**src/rtl/lcd_pkg.sv**
```systemverilog
// Shared definitions for the HD44780-style LCD responder: FSM states, command
// bit positions, DDRAM address map constants and address-counter helpers.
package lcd_pkg;

  typedef enum logic [1:0] {
    ST_IDLE,
    ST_CLEARING,
    ST_BUSY
  } lcd_state_e;

  localparam int CMD_DDRAM_BIT = 7;
  localparam int CMD_CGRAM_BIT = 6;
  localparam int CMD_FUNC_BIT  = 5;
  localparam int CMD_SHIFT_BIT = 4;
  localparam int CMD_DISP_BIT  = 3;
  localparam int CMD_ENTRY_BIT = 2;
  localparam int CMD_HOME_BIT  = 1;
  localparam int CMD_CLEAR_BIT = 0;

  localparam int FUNC_N_BIT   = 3;
  localparam int SHIFT_S_BIT  = 3;
  localparam int SHIFT_R_BIT  = 2;
  localparam int DISP_D_BIT   = 2;
  localparam int DISP_C_BIT   = 1;
  localparam int DISP_B_BIT   = 0;
  localparam int ENTRY_ID_BIT = 1;

  localparam logic [7:0] SPACE_CHAR = 8'h20;
  localparam logic [6:0] LINE0_BASE = 7'h00;
  localparam logic [6:0] LINE1_BASE = 7'h40;
  localparam logic [6:0] LINE0_LAST = 7'h27;
  localparam logic [6:0] LINE1_LAST = 7'h67;
  localparam int         FILL_LEN   = 32;

  // Visible windows 0x00-0x0F and 0x40-0x4F both have bits 5:4 clear.
  function automatic logic ddram_visible(input logic [6:0] a);
    return (a[5:4] == 2'b00);
  endfunction

  function automatic logic [4:0] ddram_idx(input logic [6:0] a);
    return {a[6], a[3:0]};
  endfunction

  function automatic logic [6:0] ac_step(input logic [6:0] a, input logic up);
    logic [6:0] n;
    if (up) begin
      if (a == LINE0_LAST)      n = LINE1_BASE;
      else if (a == LINE1_LAST) n = LINE0_BASE;
      else                      n = a + 7'd1;
    end else begin
      if (a == LINE0_BASE)      n = LINE1_LAST;
      else if (a == LINE1_BASE) n = LINE0_LAST;
      else                      n = a - 7'd1;
    end
    return n;
  endfunction

endpackage

```
**src/rtl/lcd_ddram_buffer.sv**
```systemverilog
// 32x8 display character store: one write port, two independent registered
// read ports (bus read-back and observer).
module lcd_ddram_buffer #(
  parameter int DATA_W = 8,
  parameter int ADDR_W = 5
) (
  input  logic              clk,
  input  logic              i_we,
  input  logic [ADDR_W-1:0] i_waddr,
  input  logic [DATA_W-1:0] i_wdata,
  input  logic [ADDR_W-1:0] i_raddr_a,
  output logic [DATA_W-1:0] o_rdata_a,
  input  logic [ADDR_W-1:0] i_raddr_b,
  output logic [DATA_W-1:0] o_rdata_b
);

  logic [DATA_W-1:0] r_mem [2**ADDR_W];

  always_ff @(posedge clk) begin
    if (i_we) r_mem[i_waddr] <= i_wdata;
    o_rdata_a <= r_mem[i_raddr_a];
    o_rdata_b <= r_mem[i_raddr_b];
  end

endmodule

```
**src/rtl/lcd_responder.sv**
```systemverilog
// HD44780-style LCD bus responder: synchronizes the initiator bus, decodes
// commands/data on E falling edges and models busy timing and the DDRAM.
module lcd_responder
  import lcd_pkg::*;
#(
  parameter int BUSY_CYCLES  = 50,
  parameter int CLEAR_CYCLES = 1600
) (
  input  logic       clk,
  input  logic       rst,
  input  logic       lcd_rs,
  input  logic       lcd_rw,
  input  logic       lcd_e,
  input  logic [7:0] lcd_data_in,
  output logic [7:0] lcd_data_out,
  output logic       lcd_data_oe,
  input  logic [4:0] rd_addr,
  output logic [7:0] rd_char,
  output logic       busy,
  output logic       display_on,
  output logic       cursor_on,
  output logic       blink_on,
  output logic       two_line,
  output logic       proto_err,
  output logic [6:0] ac
);

  localparam int MAX_CYC = (CLEAR_CYCLES > BUSY_CYCLES) ? CLEAR_CYCLES : BUSY_CYCLES;
  localparam int CNT_W   = $clog2(MAX_CYC + 1);
  localparam logic [CNT_W-1:0] FILL_LAST = CNT_W'(FILL_LEN - 1);

  logic       r_e_p0, r_e_p1, r_e_p2;
  logic       r_rs_p0, r_rs_p1, r_rw_p0, r_rw_p1;
  logic [7:0] r_d_p0, r_d_p1;
  logic       r_rs_lat, r_rw_lat;
  logic [7:0] r_d_lat;

  lcd_state_e       r_state, w_state_nxt;
  logic [CNT_W-1:0] r_cnt, r_limit;
  logic [6:0]       r_ac;
  logic             r_id, r_cg, r_disp, r_cur, r_blink, r_two, r_perr;

  logic       w_fall, w_busy, w_is_status, w_acc, w_exec, w_cmd, w_is_clear;
  logic       w_wr, w_rd, w_ac_vis, w_fill, w_we;
  logic [4:0] w_ac_idx, w_waddr;
  logic [7:0] w_wdata, w_rdata_a;

  // Stage p0/p1: two-flop synchronizers; p2 holds the previous E for edge
  // detection, and the latches keep rs/rw/data from the last E-high cycle.
  always_ff @(posedge clk) begin
    if (rst) begin
      {r_e_p0, r_e_p1, r_e_p2}    <= '0;
      {r_rs_p0, r_rs_p1}          <= '0;
      {r_rw_p0, r_rw_p1}          <= '0;
      {r_d_p0, r_d_p1}            <= '0;
      {r_rs_lat, r_rw_lat}        <= '0;
      r_d_lat                     <= '0;
    end else begin
      r_e_p0  <= lcd_e;       r_e_p1  <= r_e_p0;  r_e_p2 <= r_e_p1;
      r_rs_p0 <= lcd_rs;      r_rs_p1 <= r_rs_p0;
      r_rw_p0 <= lcd_rw;      r_rw_p1 <= r_rw_p0;
      r_d_p0  <= lcd_data_in; r_d_p1  <= r_d_p0;
      if (r_e_p1) begin
        r_rs_lat <= r_rs_p1;
        r_rw_lat <= r_rw_p1;
        r_d_lat  <= r_d_p1;
      end
    end
  end

  // Stage p2: transaction decode on the synchronized E falling edge
  assign w_fall      = r_e_p2 & ~r_e_p1;
  assign w_busy      = (r_state != ST_IDLE);
  assign w_is_status = ~r_rs_lat & r_rw_lat;
  assign w_acc       = w_fall & ~w_busy;
  assign w_exec      = w_acc & ~w_is_status;
  assign w_cmd       = w_exec & ~r_rs_lat & ~r_rw_lat;
  assign w_is_clear  = w_cmd & (r_d_lat == 8'h01);
  assign w_wr        = w_exec & r_rs_lat & ~r_rw_lat;
  assign w_rd        = w_exec & r_rs_lat & r_rw_lat;
  assign w_ac_vis    = ddram_visible(r_ac);
  assign w_ac_idx    = ddram_idx(r_ac);

  always_comb begin
    w_state_nxt = r_state;
    unique case (r_state)
      ST_IDLE:     if (w_exec) w_state_nxt = w_is_clear ? ST_CLEARING : ST_BUSY;
      ST_CLEARING: if (r_cnt == FILL_LAST) w_state_nxt = ST_BUSY;
      ST_BUSY:     if (r_cnt == r_limit - CNT_W'(1)) w_state_nxt = ST_IDLE;
      default:     w_state_nxt = ST_CLEARING;
    endcase
  end

  always_ff @(posedge clk) begin
    if (rst) r_state <= ST_CLEARING;
    else     r_state <= w_state_nxt;
  end

  // One counter times both the 32-cycle fill and the total busy window.
  always_ff @(posedge clk) begin
    if (rst) begin
      r_cnt   <= '0;
      r_limit <= CNT_W'(CLEAR_CYCLES);
    end else if (r_state == ST_IDLE) begin
      if (w_exec) begin
        r_cnt   <= '0;
        r_limit <= w_is_clear ? CNT_W'(CLEAR_CYCLES) : CNT_W'(BUSY_CYCLES);
      end
    end else begin
      r_cnt <= r_cnt + CNT_W'(1);
    end
  end

  always_ff @(posedge clk) begin
    if (rst) begin
      r_ac    <= LINE0_BASE;
      r_id    <= 1'b1;
      r_cg    <= 1'b0;
      r_disp  <= 1'b0;
      r_cur   <= 1'b0;
      r_blink <= 1'b0;
      r_two   <= 1'b0;
      r_perr  <= 1'b0;
    end else begin
      if (w_fall & w_busy & ~w_is_status) r_perr <= 1'b1;
      if (w_cmd) begin
        if (r_d_lat[CMD_DDRAM_BIT]) begin
          r_ac <= r_d_lat[6:0];
          r_cg <= 1'b0;
        end else if (r_d_lat[CMD_CGRAM_BIT]) begin
          r_cg <= 1'b1;
        end else if (r_d_lat[CMD_FUNC_BIT]) begin
          r_two <= r_d_lat[FUNC_N_BIT];
        end else if (r_d_lat[CMD_SHIFT_BIT]) begin
          if (!r_d_lat[SHIFT_S_BIT]) r_ac <= ac_step(r_ac, r_d_lat[SHIFT_R_BIT]);
        end else if (r_d_lat[CMD_DISP_BIT]) begin
          r_disp  <= r_d_lat[DISP_D_BIT];
          r_cur   <= r_d_lat[DISP_C_BIT];
          r_blink <= r_d_lat[DISP_B_BIT];
        end else if (r_d_lat[CMD_ENTRY_BIT]) begin
          r_id <= r_d_lat[ENTRY_ID_BIT];
        end else if (r_d_lat[CMD_HOME_BIT]) begin
          r_ac <= LINE0_BASE;
        end else if (r_d_lat[CMD_CLEAR_BIT]) begin
          r_ac <= LINE0_BASE;
          r_id <= 1'b1;
        end
      end
      if ((w_wr & ~r_cg) | w_rd) r_ac <= ac_step(r_ac, r_id);
    end
  end

  // Fill owns the write port while clearing; the bus is locked out then anyway.
  assign w_fill  = (r_state == ST_CLEARING);
  assign w_we    = w_fill | (w_wr & ~r_cg & w_ac_vis);
  assign w_waddr = w_fill ? r_cnt[4:0] : w_ac_idx;
  assign w_wdata = w_fill ? SPACE_CHAR : r_d_lat;

  lcd_ddram_buffer #(.DATA_W(8), .ADDR_W(5)) u_ddram (
    .clk       (clk),
    .i_we      (w_we),
    .i_waddr   (w_waddr),
    .i_wdata   (w_wdata),
    .i_raddr_a (w_ac_idx),
    .o_rdata_a (w_rdata_a),
    .i_raddr_b (rd_addr),
    .o_rdata_b (rd_char)
  );

  always_comb begin
    lcd_data_oe  = r_e_p1 & r_rw_p1;
    lcd_data_out = 8'h00;
    if (lcd_data_oe) begin
      if (r_rs_p1) lcd_data_out = w_ac_vis ? w_rdata_a : SPACE_CHAR;
      else         lcd_data_out = {w_busy, r_ac};
    end
  end

  assign busy       = w_busy;
  assign ac         = r_ac;
  assign display_on = r_disp;
  assign cursor_on  = r_cur;
  assign blink_on   = r_blink;
  assign two_line   = r_two;
  assign proto_err  = r_perr;

endmodule

```
**config.mk**
```make
export PLATFORM = asap7
export DESIGN_NAME = lcd_responder
export DESIGN_NICKNAME = d
export VERILOG_FILES = /design/src/rtl/lcd_pkg.sv /design/src/rtl/lcd_ddram_buffer.sv /design/src/rtl/lcd_responder.sv
export SDC_FILE = /design/constraint.sdc
export NUM_CORES = 1
export LEC_CHECK = 0
export BUFFER_PORTS_ARGS = -buffer_cell BUFx4_ASAP7_75t_R
export CAP_MARGIN = 5
export CORE_MARGIN = 1
export CORE_UTILIZATION = 57
export CORNER = BC
export CTS_BUF_LIST = BUFx2_ASAP7_75t_R BUFx4_ASAP7_75t_R BUFx8_ASAP7_75t_R
export DETAILED_ROUTE_END_ITERATION = 6
export PLACE_DENSITY = 0.75
export SYNTH_ARGS = -nofsm -noshare
export SYNTH_HDL_FRONTEND = slang
export SYNTH_SLANG_ARGS = --single-unit
export TNS_END_PERCENT = 5
```
**constraint.sdc**
```tcl
# times in ps, capacitances in fF
create_clock -name clk -period 220 [get_ports clk]
set_input_delay 22 -clock clk [delete_from_list [all_inputs] [get_ports clk]]
set_output_delay 22 -clock clk [all_outputs]
set_load 2 [all_outputs]
```
# Yosys cells after proc, flatten, opt, wreduce, memory -nomap -nowiden
# Memory sizes are Yosys's and may differ from the RTL's. A register that Yosys moved wholly into a read port is not among the register bits.
# Index checks and enable logic that the tools add are counted.
# Widths: inputs -> output; s select.
dict set report totals {
  regBits 71
  mem_bits_rw 256
  inputBits 18
  output_inout_bits 30
  word_cells 124
  memories 1
}
# memory depth width rd rd_ports_with_merged_regs write_ports line
set mem_list {}
lappend mem_list {u_ddram.r_mem 32 8 2 2 1 lcd_ddram_buffer.sv:17} ;# logic [DATA_W-1:0] r_mem [2**ADDR_W];
dict set report classes {
  addsub 4
  n_eq_ne 16
  n_mux 37
  bitwise_logic 28
  n_reduce_logical 15
}
# op count
set op_table {}
lappend op_table {{$mux 7} 17}
lappend op_table {{$mux 11} 3}
lappend op_table {{$mux 8} 4}
lappend op_table {{$and 1x1->1} 15}
lappend op_table {{$eq 7x7->1 const B} 2}
lappend op_table {{$reduce_and 6->1} 2}
lappend op_table {{$add 11x1->11 const B} 1}
lappend op_table {{$eq 11x11->1} 1}
lappend op_table {{$eq 11x5->1 const B} 1}
lappend op_table {{$not 1->1} 11}
lappend op_table {{$sub 11x1->11 const B} 1}
lappend op_table {{$ne 3x1->1 const B} 3}
lappend op_table {{$eq 8x1->1 const B} 1}
lappend op_table {{$mux 2} 4}
lappend op_table {{$reduce_and 8->1} 1}
lappend op_table {{$reduce_bool 2->1} 4}
lappend op_table {{$add 7x1->7 const B} 1}
lappend op_table {{$eq 7x6->1 const B} 1}
lappend op_table {{$logic_not 7->1} 1}
lappend op_table {{$mux 1} 7}
lappend op_table {{$sub 7x1->7 const B} 1}
lappend op_table {{$pmux 2 s3} 1}
lappend op_table {{$mux 5} 1}
lappend op_table {{$reduce_bool 5->1} 1}
lappend op_table {{10 further kinds} 15}

# Logic depth before layout (Yosys ltp)
# Gate-level depths: netlist (run 1).
dict set report depth {
  word_depth 11
  mapped_depth 10
  mapped_depth_nobuf 7
}

# Cells and area by module
# Synthesis (run 1) repeated with hierarchy kept, for this count alone.
dict set report unflattened {
  cells_unflattened 2232
  area_unflattened_um2 269.424
}
# mod instances cells_each area_each_um2 seq_area_each_um2
set by_module_without_submodules {}
lappend by_module_without_submodules {lcd_ddram_buffer 1 1805 218.015 79.315}
lappend by_module_without_submodules {lcd_responder 1 427 51.409 18.079}

# Worst setup path after synthesis (run 1)
# OpenSTA, ideal clock, no wires.
dict set report synth_path {
  path_type {flip-flop to flip-flop}
  start {register r_state[0]}
  end {memory u_ddram.r_mem[16][7]}
  setup_time_ps 15.1
  t_arrival_ps 235.8
  required_time_ps 204.9
  path_slack_ps -30.8
  path_stages_with_launch 10
  n_path_buf 3
  period_less_slack_ps 250.8
  path_cell_list {DFFHQNx1 > INVx2 > AND3x1 > NOR2x1 > BUFx2 > OR5x1 > BUFx2 > BUFx3 > NAND2x1 > OA21x2}
}
dict set report synth_via {
  elab_chain_len 11
  word_cells_on_any_way 14
  classes_between {eq/ne (1); mux (4); bitwise (8); reduce/logical (1)}
}
# element line
set synth_rtl {}
lappend synth_rtl {{start, declared} lcd_responder.sv:38} ;# lcd_state_e r_state, w_state_nxt;
lappend synth_rtl {{start signal, assigned} lcd_responder.sv:96} ;# else r_state <= w_state_nxt;
lappend synth_rtl {{$reduce_bool 2->1} lcd_responder.sv:73} ;# assign w_busy = (r_state != ST_IDLE);
lappend synth_rtl {{$not 1->1} lcd_responder.sv:75} ;# assign w_acc = w_fall & ~w_busy;
lappend synth_rtl {{$and 1x1->1} lcd_responder.sv:75}
lappend synth_rtl {{$and 1x1->1} lcd_responder.sv:76} ;# assign w_exec = w_acc & ~w_is_status;
lappend synth_rtl {{$and 1x1->1 (2 in a row)} lcd_responder.sv:79} ;# assign w_wr = w_exec & r_rs_lat & ~r_rw_lat;
lappend synth_rtl {{$and 1x1->1 (2 in a row)} lcd_responder.sv:155} ;# assign w_we = w_fill | (w_wr & ~r_cg & w_ac_vis);
lappend synth_rtl {{$or 1x1->1} lcd_responder.sv:155}
lappend synth_rtl {{$mux 1} lcd_ddram_buffer.sv:20} ;# if (i_we) r_mem[i_waddr] <= i_wdata;
lappend synth_rtl {{$mux 1 (implied by the code)} lcd_ddram_buffer.sv:20}
lappend synth_rtl {{end, declared} lcd_ddram_buffer.sv:17}
# Parallel ways exist; a longest one is shown, timed or not.

# Worst setup path after layout (run 1)
dict set report layout_path {
  start {register r_state[0]}
  end {memory u_ddram.r_mem[21][1]}
}
# Same word-level chain as after synthesis.

==> results of run 1 <==
## kinds of logic after synthesis
logic type	synth area share
xor+xnor	0.00509
fa+ha+maj	0.000463
buf+inv	0.108
simple gates	0.276
compound gates	0.267
flops	0.344
## Yosys cell counts, types with 9 or more instances
| master | count | area, µm² |
|---|---|---|
| DFFHQNx1 | 334 | 97.4 |
| BUFx6f | 26 | 3.79 |
| OR5x1 | 26 | 3.03 |
| BUFx2 | 173 | 12.6 |
| INVx1 | 229 | 10.0 |
| NAND2x1 | 512 | 44.8 |
| OAI21x1 | 24 | 2.80 |
| OR3x1 | 145 | 12.7 |
| AND3x1 | 58 | 5.07 |
| OR4x1 | 17 | 1.74 |
| AND2x2 | 47 | 4.11 |
| OA21x2 | 313 | 31.9 |
| NOR2x1 | 48 | 4.20 |
| BUFx3 | 22 | 1.92 |
| AO21x1 | 73 | 6.39 |
| AOI21x1 | 16 | 1.87 |
| OA211x2 | 263 | 30.7 |
| AND4x1 | 9 | 0.919 |
## critical path: cells and delay by family (launching register included)
family          cells  cell delay, ps
simple gates        3              71
buf+inv             4              69
flops               1              44
compound gates      2              34
## worst paths after layout
kind	from	to	depth (start not counted)
worst max-delay path	r_state[0]$_SDFFE_PP1P_	u_ddram.r_mem[21][1]$_DFFE_PP_	9
worst max register to register	r_state[0]$_SDFFE_PP1P_	u_ddram.r_mem[21][1]$_DFFE_PP_	9
worst min-delay path	rst	r_d_p1[5]$_SDFF_PP0_	3
worst min register to register	r_d_p0[0]$_SDFF_PP0_	r_d_p1[0]$_SDFF_PP0_	1
## power breakdown
part / total, µW / internal (µW) / switching (µW)
clock network: 2080 / 1220 / 856
logic: 5040 / 2940 / 2100
registers: 4840 / 3950 / 894
## state kept, by name (all words and copies together), names as in the netlist, 7 cells and up
name,count
ac,7
r_cnt,11
r_d_lat,8
r_d_p0,8
r_d_p1,8
u_ddram.o_rdata_a,8
u_ddram.o_rdata_b,8
u_ddram.r_mem,256
## metal layers
| metal | wire length, µm | up-vias | global-route usage |
|---|---|---|---|
| M1 | - | 8248 | - |
| M2 | 2420 | 11900 | 0.324 |
| M3 | 3560 | 1692 | 0.298 |
| M4 | 877 | 165 | 0.0253 |
| M5 | 175 | 2 | 0.0248 |
| M6 | 1 | 0 | 0 |
| M7 | 0 | - | 0 |
## layout make-up
type,count,area share
inverters,231,0.0328
multi-input cells,1589,0.500
repair buffers,281,0.105
clock inverters,5,0.00107
well taps,164,0.0153
flip-flops and latches,334,0.311
clock buffers,66,0.0340
## per-stage QoR
| step | power, µW | worst slack [ps] | setup TNS [ps] |
|---|---|---|---|
| after floorplan | 9290 | -22.4 | -2185 |
| after global placement | 9670 | -11.3 | -2067 |
| after detailed placement | 9740 | -13.6 | -2652 |
| after CTS | 11900 | -17.7 | -2775 |
| after global routing | 12300 | -23.4 | -4842 |
| final | 12000 | -20.7 | -3753 |
## repair_timing
item | 4_1_cts | 5_1_grt
setup buffers | 26 | 8
pin swaps | 31 | 31
cloned | 4 | 7
gates resized for setup | 53 | 32
hold endpoints to repair | 19 | 0
hold buffers | 35 | 0
endpoints found under the setup margin | 279 | 283
==> run metrics, run 1 <==
pin count of the biggest net entering global routing 58; cells after synthesis 2384; DRT iter0 DRCs approximately 600; crit path max-delay cell type DFFHQNx2; CTS tree built; Core Area 493 µm²; DRT Wirelength about 7000 µm; Worst Skew between 6 and 7 ps; Worst EP required around 280 ps; critical path, cell by cell BUFx3, BUFx3, OA21x2, BUFx3, OR2x6, OR5x1, BUFx6f, NAND2x1, OA21x2; fin crit period around 240 ps; Wirelength per Cell around 2.6 µm; asr flop ratio synth 0; CP dominant cell by count BUFx3; Clock Sinks 334; final max-slew violation count 0; clk slew on worst S/H paths around 13 ps; DIE AREA just under 600 µm²; row count roughly 80; crit-path max FO 16; r2r setup slk -21 ps; # nets final 2495; Yosys warnings 1; placed cell area about 300 µm²; Max IR drop VDD 0.0139 V; CTS Buffer Depth 3; final worst slack -20.7 ps; Fillers roughly 2500; f_max about 4200 MHz; Final Util 0.635; Reg area between 90 and 100 µm²; post-route design area 313 µm²; CP peak stage delay between 40 and 50 ps; Pwr Density 38200 mW/mm²; hold violation count in the final report 0; Max Cap Viol 0; post-synthesis register bit count between 300 and 400; ratio of cells with drive above 1 in the final layout 0.407; n_diodes 0; Netlist cell types 35; status finished, violations left; Clock Latency Late Sink 67 ps; TritonCTS buffer count 40; share of the yosys chip area belonging to registers 0.344; vias in the first global route approximately 19000; critical path launch point type register; I/O Buffers 47; vias post-DR between 20000 and 25000; post-route ant nets 0; placed cells 2520; Mapped Nets 2402; WHS roughly 3.5 ps; Worst EP arrival between 200 and 300 ps; RePlAce Congestion roughly 0.65; leakage power 0.233 µW; most common cell after layout, fill and taps aside NAND2x1; Final setup viols between 200 and 300; Starting Density 0.575; footprint of the multi-input gates between 150 and 200 µm²; most frequent cells in the layout 504 x NAND2x1, 329 x DFFHQNx1, 313 x OA21x2; failing checks setup timing; Chip Width 24.3 µm; Mapped Area ~280 µm²; DR vias/cell just over 8; RSZ-0062 raised after global routing yes; Hold Path Class primary input to register; Worst Max-Slew Pin Slew roughly 120 ps; Area Overhead vs Synth 10.5%; total gr overflow 0; synthesized area per cell 0.119 µm²; dominant synthesized flop cell DFFHQNx1; final period utilization 1.09; Die Ht around 24 µm; dpl hpwl approximately 4500 µm; Root Buffer BUFx8; first-pass GRT wire length 10400 µm; H-tree lvl count 2; Overall Global Routing Usage 0.139; WS Path Type register to register; Finished Layout Cells 2670; headroom to the max-slew limit 0.631; Pre-antenna DRT Iters 4; Crit. End Element register; num ports 48; # DRC 0
Note: power is estimated with default switching activity, not from simulation.
==> run 2: changes to the inputs <==
--- a/config.mk
+++ b/config.mk
@@ -8,11 +8,11 @@
 export BUFFER_PORTS_ARGS = -buffer_cell BUFx4_ASAP7_75t_R
 export CAP_MARGIN = 5
 export CORE_MARGIN = 1
-export CORE_UTILIZATION = 57
+export CORE_UTILIZATION = 35
 export CORNER = BC
 export CTS_BUF_LIST = BUFx2_ASAP7_75t_R BUFx4_ASAP7_75t_R BUFx8_ASAP7_75t_R
 export DETAILED_ROUTE_END_ITERATION = 6
-export PLACE_DENSITY = 0.75
+export PLACE_DENSITY = 0.5
 export SYNTH_ARGS = -nofsm -noshare
 export SYNTH_HDL_FRONTEND = slang
 export SYNTH_SLANG_ARGS = --single-unit
==> run 2 against run 1 <==
  * The run still ends with setup timing unresolved
  * Largest power group unchanged
  * Worst hold slack improved by 3.6 ps
  * Core utilization decreased by 24 points
  * Wire length increased by 11%
==> run metrics, run 2 (synthesized netlist as in run 1, its figures left out) <==
status finished, violations left; failing checks setup timing; vias in the first global route 19100 (-0.99%); CP peak stage delay 43 ps (about the same); DR vias/cell 7.85 (-5.0%); Max Cap Viol 0 (unchanged); hold violation count in the final report 0 (unchanged); placed cell area 297 µm² (+1.8%); leakage power 0.234 µW (+0.43%); crit-path max FO 8 (-8); Area Overhead vs Synth 12.3%; Worst Skew 5.29 ps (-0.731 ps); Power, Total 12000 µW (about the same); Pwr Density 37600 mW/mm² (-1.6%); crit path max-delay cell type OR5x1; f_max 4130 MHz (-0.70%); delay-heaviest family, CP simple AND/OR/NAND/NOR gates; RSZ-0062 raised after global routing yes; Hold Path Class primary input to register; most common cell after layout, fill and taps aside NAND2x1; pin count of the biggest net entering global routing 38 (-34%); WS Path Type register to register; row count 105 (+28%); Core Area 805 µm² (+63%); I/O Buffers 47 (unchanged); TritonCTS buffer count 42 (+5.0%); Largest regs u_ddram.r_mem (256), r_cnt (11); DRT Wirelength 7780 µm (+11%); Final setup viols 273 (-1.1%); Chip Width 30.5 µm (+25%); headroom to the max-slew limit 0.744 (+0.113); Crit. End Element register; Wirelength per Cell 2.78 µm (+5.6%); # nets final 2519 (+0.96%); ratio of cells with drive above 1 in the final layout 0.417 (+0.00987); Pre-antenna DRT Iters 4 (unchanged); Fillers 3961 (+59%); DIE AREA 927 µm² (+57%); first-pass GRT wire length 11200 µm (+8.2%); WHS 7.09 ps (+3.61 ps); CP dominant cell by count BUFx6f; Overall Global Routing Usage 0.0979 (-0.0408); total gr overflow 0 (unchanged); post-route ant nets 0 (unchanged); final period utilization 1.10 (+0.00773); clk slew on worst S/H paths 12 ps (about the same); vias post-DR 21900 (-0.47%); critical path, cell by cell BUFx3, BUFx6f, INVx4, OA21x2, BUFx6f, OR2x6, OR5x1, BUFx6f, NAND2x2, OA21x2; dpl hpwl 5220 µm (+16%); Root Buffer BUFx8; Biggest register u_ddram.r_mem; Worst Max-Slew Pin Slew 81.9 ps (-36.2 ps); # DRC 0 (unchanged); CTS tree built; Starting Density 0.352 (-0.223); post-route design area 318 µm² (+1.7%); Max IR drop VDD 0.0129 V (-7.7%); Clock Latency Late Sink 67 ps (about the same); Worst EP arrival 299 ps (+2 ps); Reg area 97.5 µm² (unchanged); n_diodes 0 (unchanged); footprint of the multi-input gates 157 µm² (+0.28%); fin crit period 242 ps (+1.70 ps); CTS Buffer Depth 3 (unchanged); num ports 48 (unchanged); most frequent cells in the layout 502 x NAND2x1, 329 x DFFHQNx1, 313 x OA21x2; Clock Sinks 334 (unchanged); final max-slew violation count 0 (unchanged); Worst EP required 276 ps (about the same); Worst Path Buf+Inv 5 (+1); H-tree lvl count 2 (unchanged); DRT iter0 DRCs 444 (-24%); RePlAce Congestion 0.573 (-11%); number of flip-flops in the largest register 256 (unchanged); critical path launch point type register; Die Ht 30.5 µm (+25%); final worst slack -22.4 ps (-1.70 ps)
run 2: changes by cell type in the layout (fill, tap and decap cells not counted), moves of 5 or more:
cell and change:
BUFx6f +12, BUFx3 +7, BUFx8 -6, INVx2 +6
BUFx12f +5, BUFx2 +5
run 2: layout make-up:
class | instances | area share
Tap cell | 263 | 0.0241
Timing Repair Buffer | 303 | 0.110
Inverter | 231 | 0.0328
Multi-Input combinational cell | 1589 | 0.493
Sequential cell | 334 | 0.306
Clock buffer | 64 | 0.0313
Clock inverter | 12 | 0.00234
run 2: per-layer routing:
layer | routed length (µm) | GRT usage
M2 | 3170 | 0.230
M5 | 167 | 0.0167
M4 | 565 | 0.0186
M6 | 0 | 0
M3 | 3870 | 0.207
M7 | 0 | 0
run 2: final timing paths:
kind | startpoint | cells past startpoint | slack [ps] | endpoint
max | r_state[1]$_SDFFE_PP0P_ | 10 | -22 | u_ddram.r_mem[21][6]$_DFFE_PP_
min | lcd_rs | 5 | 7 | r_rs_p0$_SDFF_PP0_
max reg2reg | r_state[1]$_SDFFE_PP0P_ | 10 | -22 | u_ddram.r_mem[21][6]$_DFFE_PP_
min reg2reg | r_d_p0[0]$_SDFF_PP0_ | 1 | 32 | r_d_p1[0]$_SDFF_PP0_
run 2: worst reg2reg max path: cells and delay by family (launching register included):
family,cells,stage delay (ps)
DFF,1,41
and+or+nand+nor,3,82
buffers and inverters,5,76
AOI/OAI and AO/OA,2,35
run 2: what timing repair did:
item	CTS	global route
setup buffers	24	4
hold endpoints to repair	32	0
pin swaps	32	25
hold buffers	37	0
setup endpoints to repair	283	292
resized for setup	75	28
cloned	5	3
run 2: power by group:
group | internal (µW) | switching, µW
sequential | 3950 | 891
clock | 1150 | 886
combinational | 2990 | 2100
run 2: stage by stage:
| stage | setup WS [ps] | util | TNS [ps] | instances |
|---|---|---|---|---|
| final | -22.4 | 0.395 | -3753 | 2796 |
| after global routing | -29.2 | 0.395 | -5352 | 2796 |
| after CTS | -19.0 | 0.393 | -2587 | 2789 |
| after detailed placement | -16.8 | 0.369 | -3410 | 2648 |
| after global placement | -15.9 | 0.369 | -3211 | 2648 |
| after floorplan | -22.4 | - | -2185 | 2384 |
==> run 3: changes to the inputs <==
--- a/config.mk
+++ b/config.mk
@@ -13,6 +13,7 @@
 export CTS_BUF_LIST = BUFx2_ASAP7_75t_R BUFx4_ASAP7_75t_R BUFx8_ASAP7_75t_R
 export DETAILED_ROUTE_END_ITERATION = 6
 export PLACE_DENSITY = 0.5
+export REMOVE_ABC_BUFFERS = 1
 export SYNTH_ARGS = -nofsm -noshare
 export SYNTH_HDL_FRONTEND = slang
 export SYNTH_SLANG_ARGS = --single-unit
==> constraint.sdc (replaced) <==
# times in ps, capacitances in fF
create_clock -name clk -period 220 [get_ports clk]
set_input_delay 22 -clock clk [delete_from_list [all_inputs] [get_ports clk]]
set_output_delay 22 -clock clk [all_outputs]
set_load 5 [all_outputs]
==> run 3 against run 2 <==
  * The flow still finishes with violations (setup timing)
  * Worst setup slack improved by 2.7 ps
  * Flip-flop and latch count did not move
  * Worst hold slack improved by 2.1 ps
  * Global-route usage fell by 0.055 points
  * Sequential power barely moved
  * Wire length fell by 0.51%
  * Largest power group unchanged
==> run metrics, run 3 (synthesized netlist as in run 1, its figures left out) <==
Largest regs u_ddram.r_mem (256), r_cnt (11); pin count of the biggest net entering global routing 33 (-13%); DRT iter0 DRCs 539 (+21%); final max-slew violation count 0 (unchanged); Worst EP required 280 ps (+4 ps); Overall Global Routing Usage 0.0974 (-0.000549); crit path max-delay cell type DFFHQNx3; f_max 4170 MHz (+1.1%); CTS Buffer Depth 3 (unchanged); Biggest register u_ddram.r_mem; headroom to the max-slew limit 0.743 (-0.00103); dpl hpwl 5220 µm (about the same); Starting Density 0.352 (unchanged); DR WL M3 3640 µm (-6.0%); vias in the first global route 18800 (-1.4%); Die Ht 30.5 µm (unchanged); CP peak stage delay 59 ps (+16 ps); final period utilization 1.09 (-0.0123); critical path launch point type register; WS Path Type register to register; Worst Path Buf+Inv 2 (-3); RSZ-0062 raised after global routing yes; WHS 9.22 ps (+2.14 ps); Crit. End Element register; r2r setup slk -20 ps (+3 ps); Worst EP arrival 300 ps (about the same); Pre-antenna DRT Iters 4 (unchanged); num ports 48 (unchanged); Area Overhead vs Synth 10.7%; Wirelength per Cell 2.79 µm (+0.35%); most frequent cells in the layout 505 x NAND2x1, 330 x DFFHQNx1, 313 x OA21x2; Chip Width 30.5 µm (unchanged); n_diodes 0 (unchanged); failing checks setup timing; # nets final 2499 (-0.79%); clk slew on worst S/H paths 12 ps (about the same); DRT Wirelength 7740 µm (-0.51%); total gr overflow 0 (unchanged); DR vias/cell 7.83 (-0.15%); Worst Skew 5.04 ps (-0.256 ps); Setup TNS -2366 ps (+1387 ps); CTS tree built; leakage power 0.228 µW (-2.8%); critical path, cell by cell BUFx12f, BUFx3, NAND2x1, OA211x2, OR3x1, AND3x1, AO21x1, OA21x2; Finished Layout Cells 2772 (-0.86%); status finished, violations left; Clock Latency Late Sink 66 ps (about the same); Max Cap Viol 0 (unchanged); Worst Max-Slew Pin Slew 82.3 ps (+0.331 ps); DR WL M4 587 µm (+3.9%); TritonCTS buffer count 41 (-2.4%); row count 105 (unchanged); Max IR drop VDD 0.0100 V (-22%); number of flip-flops in the largest register 256 (unchanged); Clock Sinks 334 (unchanged); first-pass GRT wire length 11300 µm (about the same); Core Area 805 µm² (unchanged); wl on M2 3370 µm (+6.1%); I/O Buffers 47 (unchanged); most common cell after layout, fill and taps aside NAND2x1; vias post-DR 21700 (-1.0%); Final Util 0.390 (-0.00560); placed cells 2644 (-0.15%); final worst slack -19.7 ps (+2.70 ps); crit-path max FO 12 (+4); RePlAce Congestion 0.584 (+2.1%); fin crit period 240 ps (-2.70 ps); delay-heaviest family, CP compound AO/OA/AOI/OAI gates; Final setup viols 270 (-1.1%); hold violation count in the final report 0 (unchanged); Hold Path Class primary input to register; ratio of cells with drive above 1 in the final layout 0.408 (-0.00877); # DRC 0 (unchanged); post-route ant nets 0 (unchanged); Root Buffer BUFx8; H-tree lvl count 2 (unchanged); Pwr Density 37900 mW/mm² (+0.71%); DIE AREA 927 µm² (unchanged)
-- run 3: metrics by stage --
| stage | cell area, µm² | setup WS, ps | power [µW] |
|---|---|---|---|
| CTS | 312 | -12.2 | 11900 |
| finish | 314 | -19.7 | 11900 |
| detailed placement | 297 | -14.1 | 9820 |
| global placement | 297 | -13.1 | 9800 |
| floorplan | 263 | -715 | 8860 |
| global route | 314 | -24.7 | 12200 |
-- run 3: worst reg2reg max path, stage by stage (launching register included) --
cell and delay [ps]:
DFFHQNx3 59, BUFx12f 22, BUFx3 37, NAND2x1 7, OA211x2 25, OR3x1 23, AND3x1 20, AO21x1 23
OA21x2 19
-- run 3: final timing paths --
kind	from	endpoint	cells after the start
setup / recovery	ac[0]$_SDFFE_PP0P_	u_ddram.o_rdata_a[4]$_DFF_P_	8
setup reg to reg	ac[0]$_SDFFE_PP0P_	u_ddram.o_rdata_a[4]$_DFF_P_	8
hold reg to reg	r_e_p0$_SDFF_PP0_	r_e_p1$_SDFF_PP0_	1
hold / removal	lcd_data_in[6]	r_d_p0[6]$_SDFF_PP0_	5
-- run 3: area by class of cell --
type,count,area (µm²)
clock buffer,65,9.94
clock inverter,6,0.365
fill,3918,492
inverter,231,10.3
multi-input combinational,1588,156
sequential,334,97.5
tap,263,7.67
timing repair buffer,285,32.0
-- run 3: timing repair --
action | CTS | global route
gates resized for setup | 40 | 34
endpoints found under the hold margin | 26 | 0
setup buffers | 14 | 1
hold buffers | 39 | 0
gates cloned | 1 | 3
pin swaps | 42 | 16
endpoints found under the setup margin | 285 | 291
-- run 3: power breakdown --
group	leakage, µW	switching, µW	internal, µW
Combinational	0.171	2100	2940
Sequential	0.0480	882	3950
Clock	0.00858	872	1130
-- run 3: per-layer routing --
| metal | GRT usage | vias up | part of all wire |
|---|---|---|---|
| M5 | 0.0162 | 0 | 0.018 |
| M3 | 0.191 | 1132 | 0.47 |
| M4 | 0.0174 | 113 | 0.076 |
| M1 | - | 8254 | - |
| M7 | 0 | - | 0 |
| M2 | 0.249 | 12200 | 0.43 |
| M6 | 0 | 0 | 0 |
